**src/rtl/pipearch_common.sv**
```systemverilog
// pipearch_common: shared FIFO sizing helper and word type
package pipearch_common;
  localparam int WORD_W = 8;
  typedef logic [WORD_W-1:0] word_t;
  function automatic int fifo_cnt_w(input int log2_depth);
    return log2_depth + 1;
  endfunction
endpackage

```
**src/rtl/bram_fifo_skid.sv**
```systemverilog
// bram_fifo_skid: 2-entry output buffer that absorbs BRAM read returns
// Ports: clk, reset (sync, active-high); cap/cap_data append a word;
// out_valid/out_ready/out_data present the head; cnt holds 0..2.
module bram_fifo_skid #(
  parameter int WIDTH = 8
) (
  input  logic             clk,
  input  logic             reset,
  input  logic             cap,
  input  logic [WIDTH-1:0] cap_data,
  input  logic             out_ready,
  output logic             out_valid,
  output logic [WIDTH-1:0] out_data,
  output logic [1:0]       cnt
);
  logic [WIDTH-1:0] b0, b1;
  logic pop;
  assign out_valid = cnt != 2'd0;
  assign out_data = b0;
  assign pop = out_valid && out_ready;
  // A capture always lands in the first free slot after any pop has shifted.
  always_ff @(posedge clk) begin
    if (reset) begin
      cnt <= 2'd0;
    end else begin
      cnt <= cnt + 2'(cap) - 2'(pop);
      if (pop) begin
        b0 <= cnt == 2'd2 ? b1 : cap_data;
        b1 <= cap_data;
      end else if (cap) begin
        if (cnt == 2'd0) b0 <= cap_data;
        else b1 <= cap_data;
      end
    end
  end
endmodule

```
**src/rtl/bram_fifo_ctrl.sv**
```systemverilog
// bram_fifo_ctrl: BRAM-backed FIFO controller with valid/ready output stream
// Ports: clk, reset (sync, active-high); in_push/in_data/in_full write side;
// out_valid/out_ready/out_data read side; count, sticky overflow;
// mem_we/mem_waddr/mem_wdata, mem_re/mem_raddr to BRAM; mem_rvalid/mem_rdata from BRAM.
module bram_fifo_ctrl
  import pipearch_common::*;
#(
  parameter int WIDTH = 8,
  parameter int LOG2_DEPTH = 5
) (
  input  logic                  clk,
  input  logic                  reset,
  input  logic                  in_push,
  input  logic [WIDTH-1:0]      in_data,
  output logic                  in_full,
  output logic                  out_valid,
  input  logic                  out_ready,
  output logic [WIDTH-1:0]      out_data,
  output logic [LOG2_DEPTH+1:0] count,
  output logic                  overflow,
  output logic                  mem_we,
  output logic [LOG2_DEPTH-1:0] mem_waddr,
  output logic [WIDTH-1:0]      mem_wdata,
  output logic                  mem_re,
  output logic [LOG2_DEPTH-1:0] mem_raddr,
  input  logic                  mem_rvalid,
  input  logic [WIDTH-1:0]      mem_rdata
);
  localparam int CW = fifo_cnt_w(LOG2_DEPTH);
  localparam int OW = LOG2_DEPTH + 2;
  logic [LOG2_DEPTH-1:0] wptr, rptr;
  logic [CW-1:0] mem_cnt;
  logic inflight, pop;
  logic [1:0] obuf_cnt;
  assign in_full = mem_cnt == CW'(2 ** LOG2_DEPTH);
  assign mem_we = in_push && !in_full;
  assign mem_waddr = wptr;
  assign mem_wdata = in_data;
  assign pop = out_valid && out_ready;
  // Issue a read only if the skid buffer is guaranteed a free slot when it returns.
  assign mem_re = (mem_cnt != '0) && (3'(obuf_cnt) + 3'(inflight) < 3'(pop) + 3'd2);
  assign mem_raddr = rptr;
  assign count = OW'(mem_cnt) + OW'(inflight) + OW'(obuf_cnt);
  always_ff @(posedge clk) begin
    if (reset) begin
      wptr <= '0;
      rptr <= '0;
      mem_cnt <= '0;
      inflight <= 1'b0;
      overflow <= 1'b0;
    end else begin
      wptr <= wptr + LOG2_DEPTH'(mem_we);
      rptr <= rptr + LOG2_DEPTH'(mem_re);
      mem_cnt <= mem_cnt + CW'(mem_we) - CW'(mem_re);
      inflight <= mem_re;
      overflow <= overflow || (in_push && in_full);
    end
  end
  // A return arriving without a matching issue (e.g. just after reset) is dropped.
  bram_fifo_skid #(.WIDTH(WIDTH)) u_skid (
    .clk(clk),
    .reset(reset),
    .cap(inflight && mem_rvalid),
    .cap_data(mem_rdata),
    .out_ready(out_ready),
    .out_valid(out_valid),
    .out_data(out_data),
    .cnt(obuf_cnt)
  );
endmodule

```
**config.mk**
```make
export PLATFORM = ihp-sg13g2
export DESIGN_NAME = bram_fifo_ctrl
export DESIGN_NICKNAME = d
export VERILOG_FILES = /design/src/rtl/pipearch_common.sv /design/src/rtl/bram_fifo_skid.sv /design/src/rtl/bram_fifo_ctrl.sv
export SDC_FILE = /design/constraint.sdc
export NUM_CORES = 1
export LEC_CHECK = 0
export BUFFER_PORTS_ARGS = -buffer_cell sg13g2_buf_4
export CAP_MARGIN = 20
export CELL_PAD_IN_SITES_DETAIL_PLACEMENT = 1
export CELL_PAD_IN_SITES_GLOBAL_PLACEMENT = 1
export CORE_UTILIZATION = 30
export CTS_BUF_LIST = sg13g2_buf_8
export DETAILED_ROUTE_END_ITERATION = 7
export PLACE_DENSITY = 0.7
export REMOVE_ABC_BUFFERS = 1
export SYNTH_ARGS = -nofsm -noshare
export SYNTH_HDL_FRONTEND = slang
export SYNTH_SLANG_ARGS = --single-unit
```
**constraint.sdc**
```tcl
create_clock -name clk -period 1.4 [get_ports clk]
set_input_delay 0.28 -clock clk [delete_from_list [all_inputs] [get_ports clk]]
set_output_delay 0.28 -clock clk [all_outputs]
set_load 0.01 [all_outputs]
```
; Word level (Yosys, flattened, before mapping)
; Index checks and enable logic that the tools add are counted.
; Widths: inputs -> output; s select.
[totals]
register_bits = 36
out_inout_bits = 38
word_cells = 44
[classes]
n_addsub = 10
order_cmp = 1
eq_ne = 3
muxes = 7
n_bitwise = 1
n_reduce_logical = 14
[ops]
columns = op, n
row1 = $mux 8, 7
row2 = $add 5x1->5, 2
row3 = $add 6x1->7, 1
row4 = $add 7x2->7, 1
row5 = $add 6x1->6, 1
row6 = $eq 6x6->1 const B, 1
row7 = $reduce_and 3->1, 2
row8 = $reduce_bool 2->1, 3
row9 = $reduce_bool 6->1, 1
row10 = $sub 6x1->6, 1
row11 = $logic_and 1x1->1, 5
row12 = $add 1x2->3 const B, 1
row13 = $add 2x1->3, 1
row14 = $lt 3x3->1, 1
row15 = $add 2x1->2, 1
row16 = $eq 2x2->1 const B, 1
row17 = $logic_not 2->1, 1
row18 = $ne 2x2->1 const B, 1
row19 = $sub 2x1->2, 1
row20 = $logic_not 1->1, 1
row21 = $logic_or 1x1->1, 1
row22 = $not 1->1, 1

; Depth between registers and ports, before layout
; Gate-level depths: netlist (run 1).
[depth]
word_depth = 6
mapped_depth = 8
depth_no_buf = 7

; By module
; A second synthesis (run 1) with hierarchy kept.
[hier_totals]
cells_unflattened = 215
area_unflattened_um2 = 3871.8
[by_module_without_submodules]
columns = mod, instances, cells_per_inst, area_each_um2, seq_area_each_um2
row1 = bram_fifo_ctrl, 1, 153, 2333.2, 881.8
row2 = bram_fifo_skid, 1, 62, 1538.6, 881.8

; Least setup slack after synthesis (run 1)
; Ideal clock, no wire load.
[synth_path]
path_type = register -> output
start = register mem_cnt[0]
end = output count[5]
arrival_time_ps = 918
required_time_ps = 1120
path_slack_ps = 202
path_stages_with_launch = 7
n_path_buf = 1
path_cell_list = dfrbpq_1 buf_8 a21o_1 o21ai_1 o21ai_1 nand3_1 xnor2_1
[synth_via]
elab_chain_len = 2
[synth_rtl]
columns = item, line
row1 = from (decl), bram_fifo_ctrl.sv:32  ; logic [CW-1:0] mem_cnt;
row2 = from (signal assigned), bram_fifo_ctrl.sv:54  ; mem_cnt <= mem_cnt + CW'(mem_we) - CW'(mem_re);
row3 = $add 6x1->7, bram_fifo_ctrl.sv:43  ; assign count = OW'(mem_cnt) + OW'(inflight) + OW'(obuf_cnt);
row4 = $add 7x2->7, bram_fifo_ctrl.sv:43
row5 = to (decl), bram_fifo_ctrl.sv:19  ; output logic [LOG2_DEPTH+1:0] count,
; No other way between the ends.

; Final worst setup path (run 1)
[layout_path]
start = register inflight
end = output count[5]
[layout_via]
elab_chain_len = 2
[layout_rtl]
columns = item, line
row1 = from (decl), bram_fifo_ctrl.sv:33  ; logic inflight, pop;
row2 = from (signal assigned), bram_fifo_ctrl.sv:55  ; inflight <= mem_re;
row3 = $add 6x1->7, bram_fifo_ctrl.sv:43
row4 = $add 7x2->7, bram_fifo_ctrl.sv:43
; No other way between the ends.

==> run_results.csv, run 1 <==
group,metric,value,unit
status,status,"finished clean",
timing,drv_fanout,0,
setup_path,path_common_cell,"o21ai_1",
timing,finalHoldViolations,0,
timing,min_period,1.39,ns
layout,layout.nets,341,
power_and_ir_drop,max-vdd-ir-drop,7.05,mV
power_and_ir_drop,swShare,24.2,%
clock_tree,cts_tree,"built",
clock_tree,htreeDepth,3,
power_and_ir_drop,pwr-share-seq,49.6,%
power_and_ir_drop,intPower,3.06,mW
power_and_ir_drop,p_per_area,813,mW/mm2
synthesis,synth.area.top_cells,"dfrbpq_1 (47%), mux2_1 (14%), nor2_1 (4.8%), xnor2_1 (3.5%), xor2_1 (3.5%)",
grt,grt_pass1_wl,12000,um
setup_path,crit_chain,"a21o_1 -> o21ai_1 -> o21ai_1 -> buf_2 -> nand3_1 -> xnor2_1 -> buf_4",
drt,drtIter0Drc,66,
drt,wl,7490,um
synthesis,ys_ff_latch,36,
timing,period_share,99.5,%
layout,finalCoreUtilization,40.7,%
clock_tree,clock-sinks,36,
placement,portBuffers,42,
layout,final_cell_area,0.00497,mm2
drt,detail_route.vias_per_cell,5.27,
power_and_ir_drop,p_leak,453,nW
setup_path,max_stage_delay,0.20,ns
power_and_ir_drop,comb_power_share,31.3,%
clock_tree,clockRootBuffer,"buf_8",
job,maxCapViolCount,0,
drt,remaining_drc_errors,0,
setup_path,end_kind,"output port",
layout,stdcell_count,322,
grt,grt_pass1_vias,1824,
synthesis,syn_inst,213,
timing,grt_setup_unrepaired,"true",
grt,grt_max_degree,9,
grt,grt_usage,5.09,%
timing,worst_slew_margin_rel,90.0,%
placement,place_congestion,0.480,
clock_tree,clock_path_buffers,2,
layout,diodes,0,
synthesis,syn_area_per_cell,17.6,um2
floorplan,taps,0,
placement,dpl_cell_area,0.00459,mm2
setup_path,critPathRequiredTime,1.12,ns
synthesis,yosys_warnings,1,
setup_path,cp_slowest_cell,"dfrbpq_2",
power_and_ir_drop,power.switching,0.977,mW
timing,fin_setup_tns,0,ns
power_and_ir_drop,p_total,4.04,mW
synthesis,synth.most_common_cell,"dfrbpq_1",
floorplan,core,0.0122,mm2
synthesis,ys_types,33,
timing,worst_slack,0.00695,ns
timing,drv_slew,0,
drt,wl_per_cell,23.3,um
setup_path,arrival,1.11,ns
timing,max_slew.worst_pin.slew,0.250,ns
hold_path,hp-class,"in -> reg",
layout,drive_above_1_share,22.0,%
synthesis,ys.flop_type,"dfrbpq_1",
setup_path,cp_max_fo,4,
synthesis,yosys.area.top_type_share,46.9,%
floorplan,ios,59,
clock_tree,cts_hold_buf,0,
synthesis,ys_top_cells_by_count,"dfrbpq_1 (36), mux2_1 (30), nor2_1 (25)",
synthesis,synth_area_leader_cell,"dfrbpq_1",
timing,fin_hold_ws,0.272,ns
setup_path,startpoint_type,"flip-flop",
grt,grt-ovfl-total,0,
drt,first_pass_iters,4,
timing,max_freq,0.718,GHz
setup_path,worstSetupPathType,"reg -> out",
placement,dp_slack,0.0674,ns
placement,hpwl,5720,um
timing,finClkSkew,0.00495,ns
timing,finalSetupViolations,0,
synthesis,syn_area,0.00376,mm2
synthesis,synth_seq_area_share,46.9,%
drt,drtAntennaViolNets,0,
clock_tree,clock_latency,0.17,ns
floorplan,start_util,30.8,%
floorplan,die_w,147,um
floorplan,die_h,147,um
grt,antenna_found_initial,0,
clock_tree,clk_pin_slew,0.03,ns
power_and_ir_drop,power_frac_clock,19.2,%
layout,syn2layout_area_growth,32.4,%
drt,routed-via-count,1697,
layout,fillers,864,
floorplan,std_cell_rows,29,
placement,placed_cells,293,
floorplan,die-area,0.0216,mm2
clock_tree,cts-buffers-inserted,9,
-- layout make-up --
cell class | count | area [um2] | share of cell area, %
Timing Repair Buffer | 80 | 898 | 18.1
Inverter | 8 | 49.0 | 0.985
Tie cell | 36 | 261 | 5.25
Clock buffer | 9 | 212 | 4.27
Sequential cell | 36 | 1770 | 35.6
Clock inverter | 4 | 21.8 | 0.438
Multi-Input combinational cell | 149 | 1760 | 35.4
-- cells in the final DEF (no fill, tap or decap) --
cell type	n
nand3_1	5
or4_1	1
a21oi_2	2
and2_1	7
nand2b_1	1
dfrbpq_2	4
and4_1	1
nand2b_2	1
nor4_1	1
mux2_1	30
a21o_1	2
nor4_2	1
nor3_1	2
tiehi	36
dfrbpq_1	32
buf_8	9
nand2_2	2
nand4_1	4
buf_2	7
nand2_1	6
a221oi_1	2
and3_1	2
a21oi_1	8
inv_4	1
nor2b_1	10
buf_4	42
o21ai_1	11
xor2_1	9
nor2_1	25
nor2_2	1
nor3_2	1
buf_1	31
nand3b_1	1
xnor2_1	9
or2_1	2
a22oi_1	2
inv_1	11
-- path summary, 6_finish.rpt --
check,startpoint,to,slack [ns],cells after the start
worst max-delay path,inflight,count[5],0.007,7
worst min-delay path,reset,u_skid.cnt[0],0.27,2
worst max register to register,inflight,mem_raddr[4],0.14,6
worst min register to register,overflow,overflow,0.29,2
-- power groups by stage --
stage	combinational [mW]	sequential (mW)	clock (mW)
after floorplan	0.633	2.03	0
after global routing	1.40	2.04	0.848
final	1.26	2.00	0.776
after detailed placement	1.18	2.02	0
after CTS	1.23	2.00	0.799
after global placement	1.17	2.00	0
-- worst max-delay path: cells and delay by family, from the launching register on --
kind	cells	cell delay, ns
AOI/OAI and AO/OA	3	0.28
buffers and inverters	2	0.24
and+or+nand+nor	1	0.12
DFF	1	0.20
xor gates and xnor gates	1	0.11
-- what timing repair did --
item	CTS	global route
gates resized for setup	3	8
endpoints found under the hold margin	0	0
pin swaps	2	5
setup buffers	8	8
setup endpoints to repair	5	7
-- layer usage --
layer   wire length (um)  vias up  track usage, %  part of all wire (%)
Metal4                60        2               0                  0.80
Metal3              3360       16            8.06                    45
Metal2              4060      755            12.8                    54
Metal1                 -      924               -                     -
Metal5                 7        -               0                 0.093
-- flip-flops by register name, indices dropped and copies added (netlist names) --
name,cells
u_skid.out_data,8
inflight,1
mem_raddr,5
mem_cnt,6
mem_waddr,5
overflow,1
u_skid.b1,8
u_skid.cnt,2
-- cells by family after synthesis --
kind of cell              after synthesis  synth area share [%]
muxes                                  30                  14.5
and+or+nand+nor                        74                  17.7
DFF                                    36                  46.9
xor gates and xnor gates               18                  6.95
buffers and inverters                  27                  6.37
AOI/OAI and AO/OA                      27                  7.39
other                                   1                 0.193
(Power assumes the default switching activity.)
==> inputs of run 2 (changes only) <==
--- a/config.mk
+++ b/config.mk
@@ -7,12 +7,11 @@
 export LEC_CHECK = 0
 export BUFFER_PORTS_ARGS = -buffer_cell sg13g2_buf_4
 export CAP_MARGIN = 20
-export CELL_PAD_IN_SITES_DETAIL_PLACEMENT = 1
-export CELL_PAD_IN_SITES_GLOBAL_PLACEMENT = 1
+export CORE_ASPECT_RATIO = 0.5
 export CORE_UTILIZATION = 30
 export CTS_BUF_LIST = sg13g2_buf_8
 export DETAILED_ROUTE_END_ITERATION = 7
-export PLACE_DENSITY = 0.7
+export PLACE_DENSITY = 0.6
 export REMOVE_ABC_BUFFERS = 1
 export SYNTH_ARGS = -nofsm -noshare
 export SYNTH_HDL_FRONTEND = slang
==> run 2 against run 1 <==
  * Critical path depth did not move
  * Worst setup slack better by 0.024 ns
  * Highest routed layer is now Metal4
  * Global-route usage shrank 0.59 points
  * Cell count down 3.4%
  * First-iteration DRC count is 35% higher
  * Combinational power is essentially flat
  * Sequential power barely moved
  * Clock skew is 0.00066 ns lower
  * Via count shrank 2.5%
  * Largest cell class unchanged
  * Total power shrank 1.1%
  * Largest power group unchanged
  * Final area down 1.7%
  * Worst hold slack improved by 0.011 ns
==> run_results.csv, run 2 (synthesis gave the netlist of run 1 again) <==
group,metric,value,unit
status,status,"finished clean",
setup_path,worstSetupPathType,"reg -> out",
setup_path,cp_max_fo,3,
timing,min_period,1.37,ns
drt,wl_per_cell,21.9,um
setup_path,r2r_cells,8,
power_and_ir_drop,max-vdd-ir-drop,5.30,mV
timing,max_freq,0.730,GHz
timing,worst_slew_margin_rel,89.5,%
layout,finalCoreUtilization,40.9,%
floorplan,die_h,114,um
placement,placed_cells,284,
layout,diodes,0,
timing,drv_slew,0,
floorplan,core,0.0119,mm2
placement,dp_slack,0.0542,ns
power_and_ir_drop,p_per_area,818,mW/mm2
clock_tree,clock-sinks,36,
clock_tree,clock_path_buffers,2,
drt,remaining_drc_errors,0,
clock_tree,clk_pin_slew,0.03,ns
layout,layout_commonest_cell,"buf_4",
placement,place_congestion,0.481,
layout,final_cell_area,0.00489,mm2
drt,detail_route.vias_per_cell,5.32,
job,maxCapViolCount,0,
grt,grt-ovfl-total,0,
layout,drive_above_1_share,21.9,%
grt,grt_pass1_vias,1720,
floorplan,start_util,31.5,%
drt,wl,6820,um
clock_tree,cts-buffers-inserted,9,
timing,worst_slack,0.0306,ns
clock_tree,htreeDepth,3,
setup_path,startpoint_type,"flip-flop",
timing,grt_setup_unrepaired,"true",
floorplan,std_cell_rows,20,
grt,antenna_found_initial,0,
setup_path,critPathRequiredTime,1.12,ns
power_and_ir_drop,p_total,4.00,mW
placement,hpwl,5110,um
hold_path,hold_depth,2,
timing,max_slew.worst_pin.slew,0.265,ns
layout,syn2layout_area_growth,30.1,%
floorplan,die_w,193,um
floorplan,ios,59,
timing,finalSetupViolations,0,
placement,portBuffers,42,
timing,drv_fanout,0,
timing,finClkSkew,0.00429,ns
drt,drtAntennaViolNets,0,
floorplan,taps,0,
layout,final_cell_mix,"buf_4 (42), tiehi (36), dfrbpq_1 (33)",
floorplan,die-area,0.0221,mm2
power_and_ir_drop,p_leak,471,nW
clock_tree,cts_tree,"built",
grt,grt_max_degree,9,
hold_path,hp-class,"in -> reg",
clock_tree,clock_latency,0.17,ns
drt,drtIter0Drc,89,
clock_tree,clockRootBuffer,"buf_8",
layout,stdcell_count,311,
layout,fillers,732,
grt,grt_pass1_wl,11100,um
timing,period_share,97.8,%
setup_path,arrival,1.09,ns
placement,dpl_cell_area,0.00453,mm2
setup_path,end_kind,"output port",
drt,routed-via-count,1655,
layout,layout.nets,330,
timing,finalHoldViolations,0,
drt,first_pass_iters,4,
grt,grt_usage,4.50,%
-- run 2: changes by cell type in the layout (fill, tap and decap cells not counted) --
cell,previous run,this run
dfrbpq_2,4,3
buf_1,31,22
dfrbpq_1,32,33
buf_2,7,5
-- run 2: worst paths after layout --
kind	startpoint	to	slack [ns]
hold reg to reg	overflow	overflow	0.29
setup reg to reg	mem_cnt[0]	mem_cnt[3]	0.11
setup / recovery	mem_cnt[0]	count[3]	0.03
hold / removal	reset	u_skid.cnt[0]	0.28
-- run 2: power breakdown --
part           switching (mW)  total [mW]  internal [mW]
Sequential              0.149        2.00           1.85
Clock                   0.287       0.767          0.480
Combinational           0.513        1.23          0.721
Total                   0.948        4.00           3.05
-- run 2: timing repair --
action,4_1_cts,5_1_grt
setup endpoints to repair,7,9
hold buffers,0,0
setup buffers,11,3
pin swaps,3,5
gates resized for setup,4,4
-- run 2: cell type report --
cell class,count,area (um2),area share [%]
clock buffer,9,212,4.34
clock inverter,4,21.8,0.445
inverter,8,49.0,1.00
tie,36,261,5.35
sequential,36,1770,36.2
multi-input combinational,149,1760,36.0
timing repair buffer,69,815,16.7
-- run 2: worst max-delay path: stages, from the launching register on --
cell	delay, ns
dfrbpq_2	0.19
a21o_1	0.11
o21ai_1	0.07
o21ai_1	0.15
buf_2	0.14
nand2_2	0.05
xnor2_1	0.09
buf_4	0.12
-- run 2: through the flow --
| step | TNS, ns | hold slack (ns) |
|---|---|---|
| detailed placement | 0 | 0.284 |
| finish | 0 | 0.283 |
| global placement | 0 | 0.280 |
| CTS | 0 | 0.271 |
| global route | -0.481 | 0.284 |
| floorplan | 0 | 0.286 |
-- run 2: routing by layer --
metal | vias to the layer above | track usage [%] | routed length, um
Metal5 | - | 0 | 0
Metal3 | 19 | 6.96 | 2930
Metal4 | 0 | 0 | 86
Metal1 | 907 | - | -
Metal2 | 729 | 11.6 | 3800
==> inputs of run 3 (changes only) <==
==> constraint.sdc (replaced) <==
create_clock -name clk -period 1.5 [get_ports clk]
set_input_delay 0.3 -clock clk [delete_from_list [all_inputs] [get_ports clk]]
set_output_delay 0.3 -clock clk [all_outputs]
set_load 0.01 [all_outputs]
==> run 3 against run 2 <==
  * Core utilization decreased by 0.24 points
  * Routed wire length decreased by 3.8%
  * Non-clock buffer count decreased by 1
  * Worst setup slack improved by 0.054 ns
  * Clock-buffer cell count unchanged
  * Sequential power decreased by 7%
  * Critical path depth unchanged
  * Global-route usage decreased by 0.26 points
  * Combinational power decreased by 9.8%
==> run_results.csv, run 3 (synthesis gave the netlist of run 1 again) <==
group,metric,value,unit
status,status,"finished clean",
setup_path,cp_slowest_cell,"dfrbpq_2",
placement,hpwl,5030,um
setup_path,max_stage_delay,0.20,ns
power_and_ir_drop,swShare,23.4,%
layout,fillers,762,
setup_path,arrival,1.12,ns
grt,grt_usage,4.23,%
floorplan,core,0.0119,mm2
placement,dp_slack,0.119,ns
floorplan,die_w,193,um
timing,finalHoldViolations,0,
floorplan,start_util,31.5,%
clock_tree,htreeDepth,3,
floorplan,die-area,0.0221,mm2
timing,min_period,1.42,ns
drt,wl_per_cell,21.2,um
timing,worst_slack,0.0841,ns
power_and_ir_drop,p_leak,468,nW
grt,grt_max_degree,9,
drt,remaining_drc_errors,0,
layout,diodes,0,
timing,drv_slew,0,
power_and_ir_drop,pwr-share-seq,50.6,%
clock_tree,clock_latency,0.17,ns
drt,wl,6560,um
timing,period_share,94.4,%
drt,drtAntennaViolNets,0,
setup_path,path_common_cell,"o21ai_1",
drt,drtIter0Drc,105,
layout,layout.nets,329,
drt,routed-via-count,1592,
hold_path,hp-class,"reg -> reg",
timing,fin_hold_ws,0.285,ns
timing,drv_fanout,0,
drt,detail_route.vias_per_cell,5.14,
setup_path,critPathRequiredTime,1.20,ns
floorplan,taps,0,
timing,max_freq,0.706,GHz
power_and_ir_drop,p_per_area,758,mW/mm2
power_and_ir_drop,power.switching,0.862,mW
layout,finalCoreUtilization,40.7,%
setup_path,worstSetupPathType,"reg -> out",
grt,grt_pass1_wl,10600,um
clock_tree,cts_tree,"built",
timing,max_slew.worst_pin.slew,0.293,ns
power_and_ir_drop,power_frac_clock,19.3,%
clock_tree,cts-buffers-inserted,9,
setup_path,path_buf_inv,2,
setup_path,startpoint_type,"flip-flop",
timing,finalSetupViolations,0,
clock_tree,clock_path_buffers,2,
setup_path,end_kind,"output port",
clock_tree,clock-sinks,36,
timing,worst_slew_margin_rel,88.3,%
timing,finClkSkew,0.00149,ns
power_and_ir_drop,max-vdd-ir-drop,12.8,mV
setup_path,cp_max_fo,6,
setup_path,crit_family,"compound AO/OA/AOI/OAI gates",
drt,first_pass_iters,4,
grt,grt_pass1_vias,1693,
placement,portBuffers,42,
grt,grt-ovfl-total,0,
placement,place_congestion,0.482,
power_and_ir_drop,intPower,2.82,mW
setup_path,crit_chain,"a21o_1 -> o21ai_1 -> o21ai_1 -> buf_2 -> nand3_1 -> xnor2_1 -> buf_4",
job,maxCapViolCount,0,
floorplan,std_cell_rows,20,
floorplan,die_h,114,um
clock_tree,clk_pin_slew,0.03,ns
grt,antenna_found_initial,0,
layout,drive_above_1_share,20.0,%
clock_tree,cts_hold_buf,0,
layout,layout_commonest_cell,"buf_4",
timing,fin_setup_tns,0,ns
power_and_ir_drop,comb_power_share,30.2,%
clock_tree,clockRootBuffer,"buf_8",
timing,grt_setup_unrepaired,"true",
layout,syn2layout_area_growth,29.3,%
layout,final_cell_mix,"buf_4 (42), tiehi (36), dfrbpq_1 (34)",
floorplan,ios,59,
-- run 3: cell types whose count changed in the layout (fill, tap and decap cells not counted), sizes merged --
cell and delta:
buf -1
-- run 3: tightest hold or removal path, cell delays in order (launching register included) --
cell and delay [ns]:
dfrbpq_1 0.18, a21oi_1 0.04, nor2_1 0.03
-- run 3: metal layers --
layer / share of wire (%) / wire, um / GRT usage [%]
Metal5: 0 / 0 / 0
Metal3: 41 / 2660 / 6.50
Metal4: 0.47 / 31 / 0
Metal2: 59 / 3870 / 11.0
-- run 3: power by group through the flow --
| stage | clock network [mW] | logic [mW] | registers [mW] |
|---|---|---|---|
| 2_1_floorplan | 0 | 0.591 | 1.89 |
| 3_3_place_gp | 0 | 1.08 | 1.87 |
| 3_5_place_dp | 0 | 1.08 | 1.88 |
| 4_1_cts | 0.739 | 1.09 | 1.87 |
| 5_1_grt | 0.782 | 1.22 | 1.89 |
| 6_report | 0.710 | 1.11 | 1.86 |
-- run 3: layout make-up --
class	count	area (um2)	area share, %
clock buffers	9	212	4.37
inverters	8	45.4	0.934
tie cells	36	261	5.38
flip-flops and latches	36	1770	36.4
multi-input cells	149	1750	36.0
repair buffers	68	802	16.5
clock inverters	4	21.8	0.448
-- run 3: stage by stage --
stage	instance area [um2]	cells	power (mW)
2_1_floorplan	3820	229	2.48
3_3_place_gp	4540	286	2.95
3_5_place_dp	4540	286	2.96
4_1_cts	4790	301	3.70
5_1_grt	4860	310	3.89
6_report	4860	310	3.69
-- run 3: final timing paths --
| check | start | to | cells past startpoint | slack, ns |
|---|---|---|---|---|
| hold / removal | overflow | overflow | 2 | 0.29 |
| setup reg to reg | u_skid.cnt[1] | mem_cnt[0] | 5 | 0.20 |
| hold reg to reg | overflow | overflow | 2 | 0.29 |
| setup / recovery | inflight | count[5] | 7 | 0.08 |
-- run 3: what timing repair did --
action,CTS,global route
gates resized for setup,0,3
setup endpoints to repair,4,7
setup buffers,2,9
pin swaps,1,4
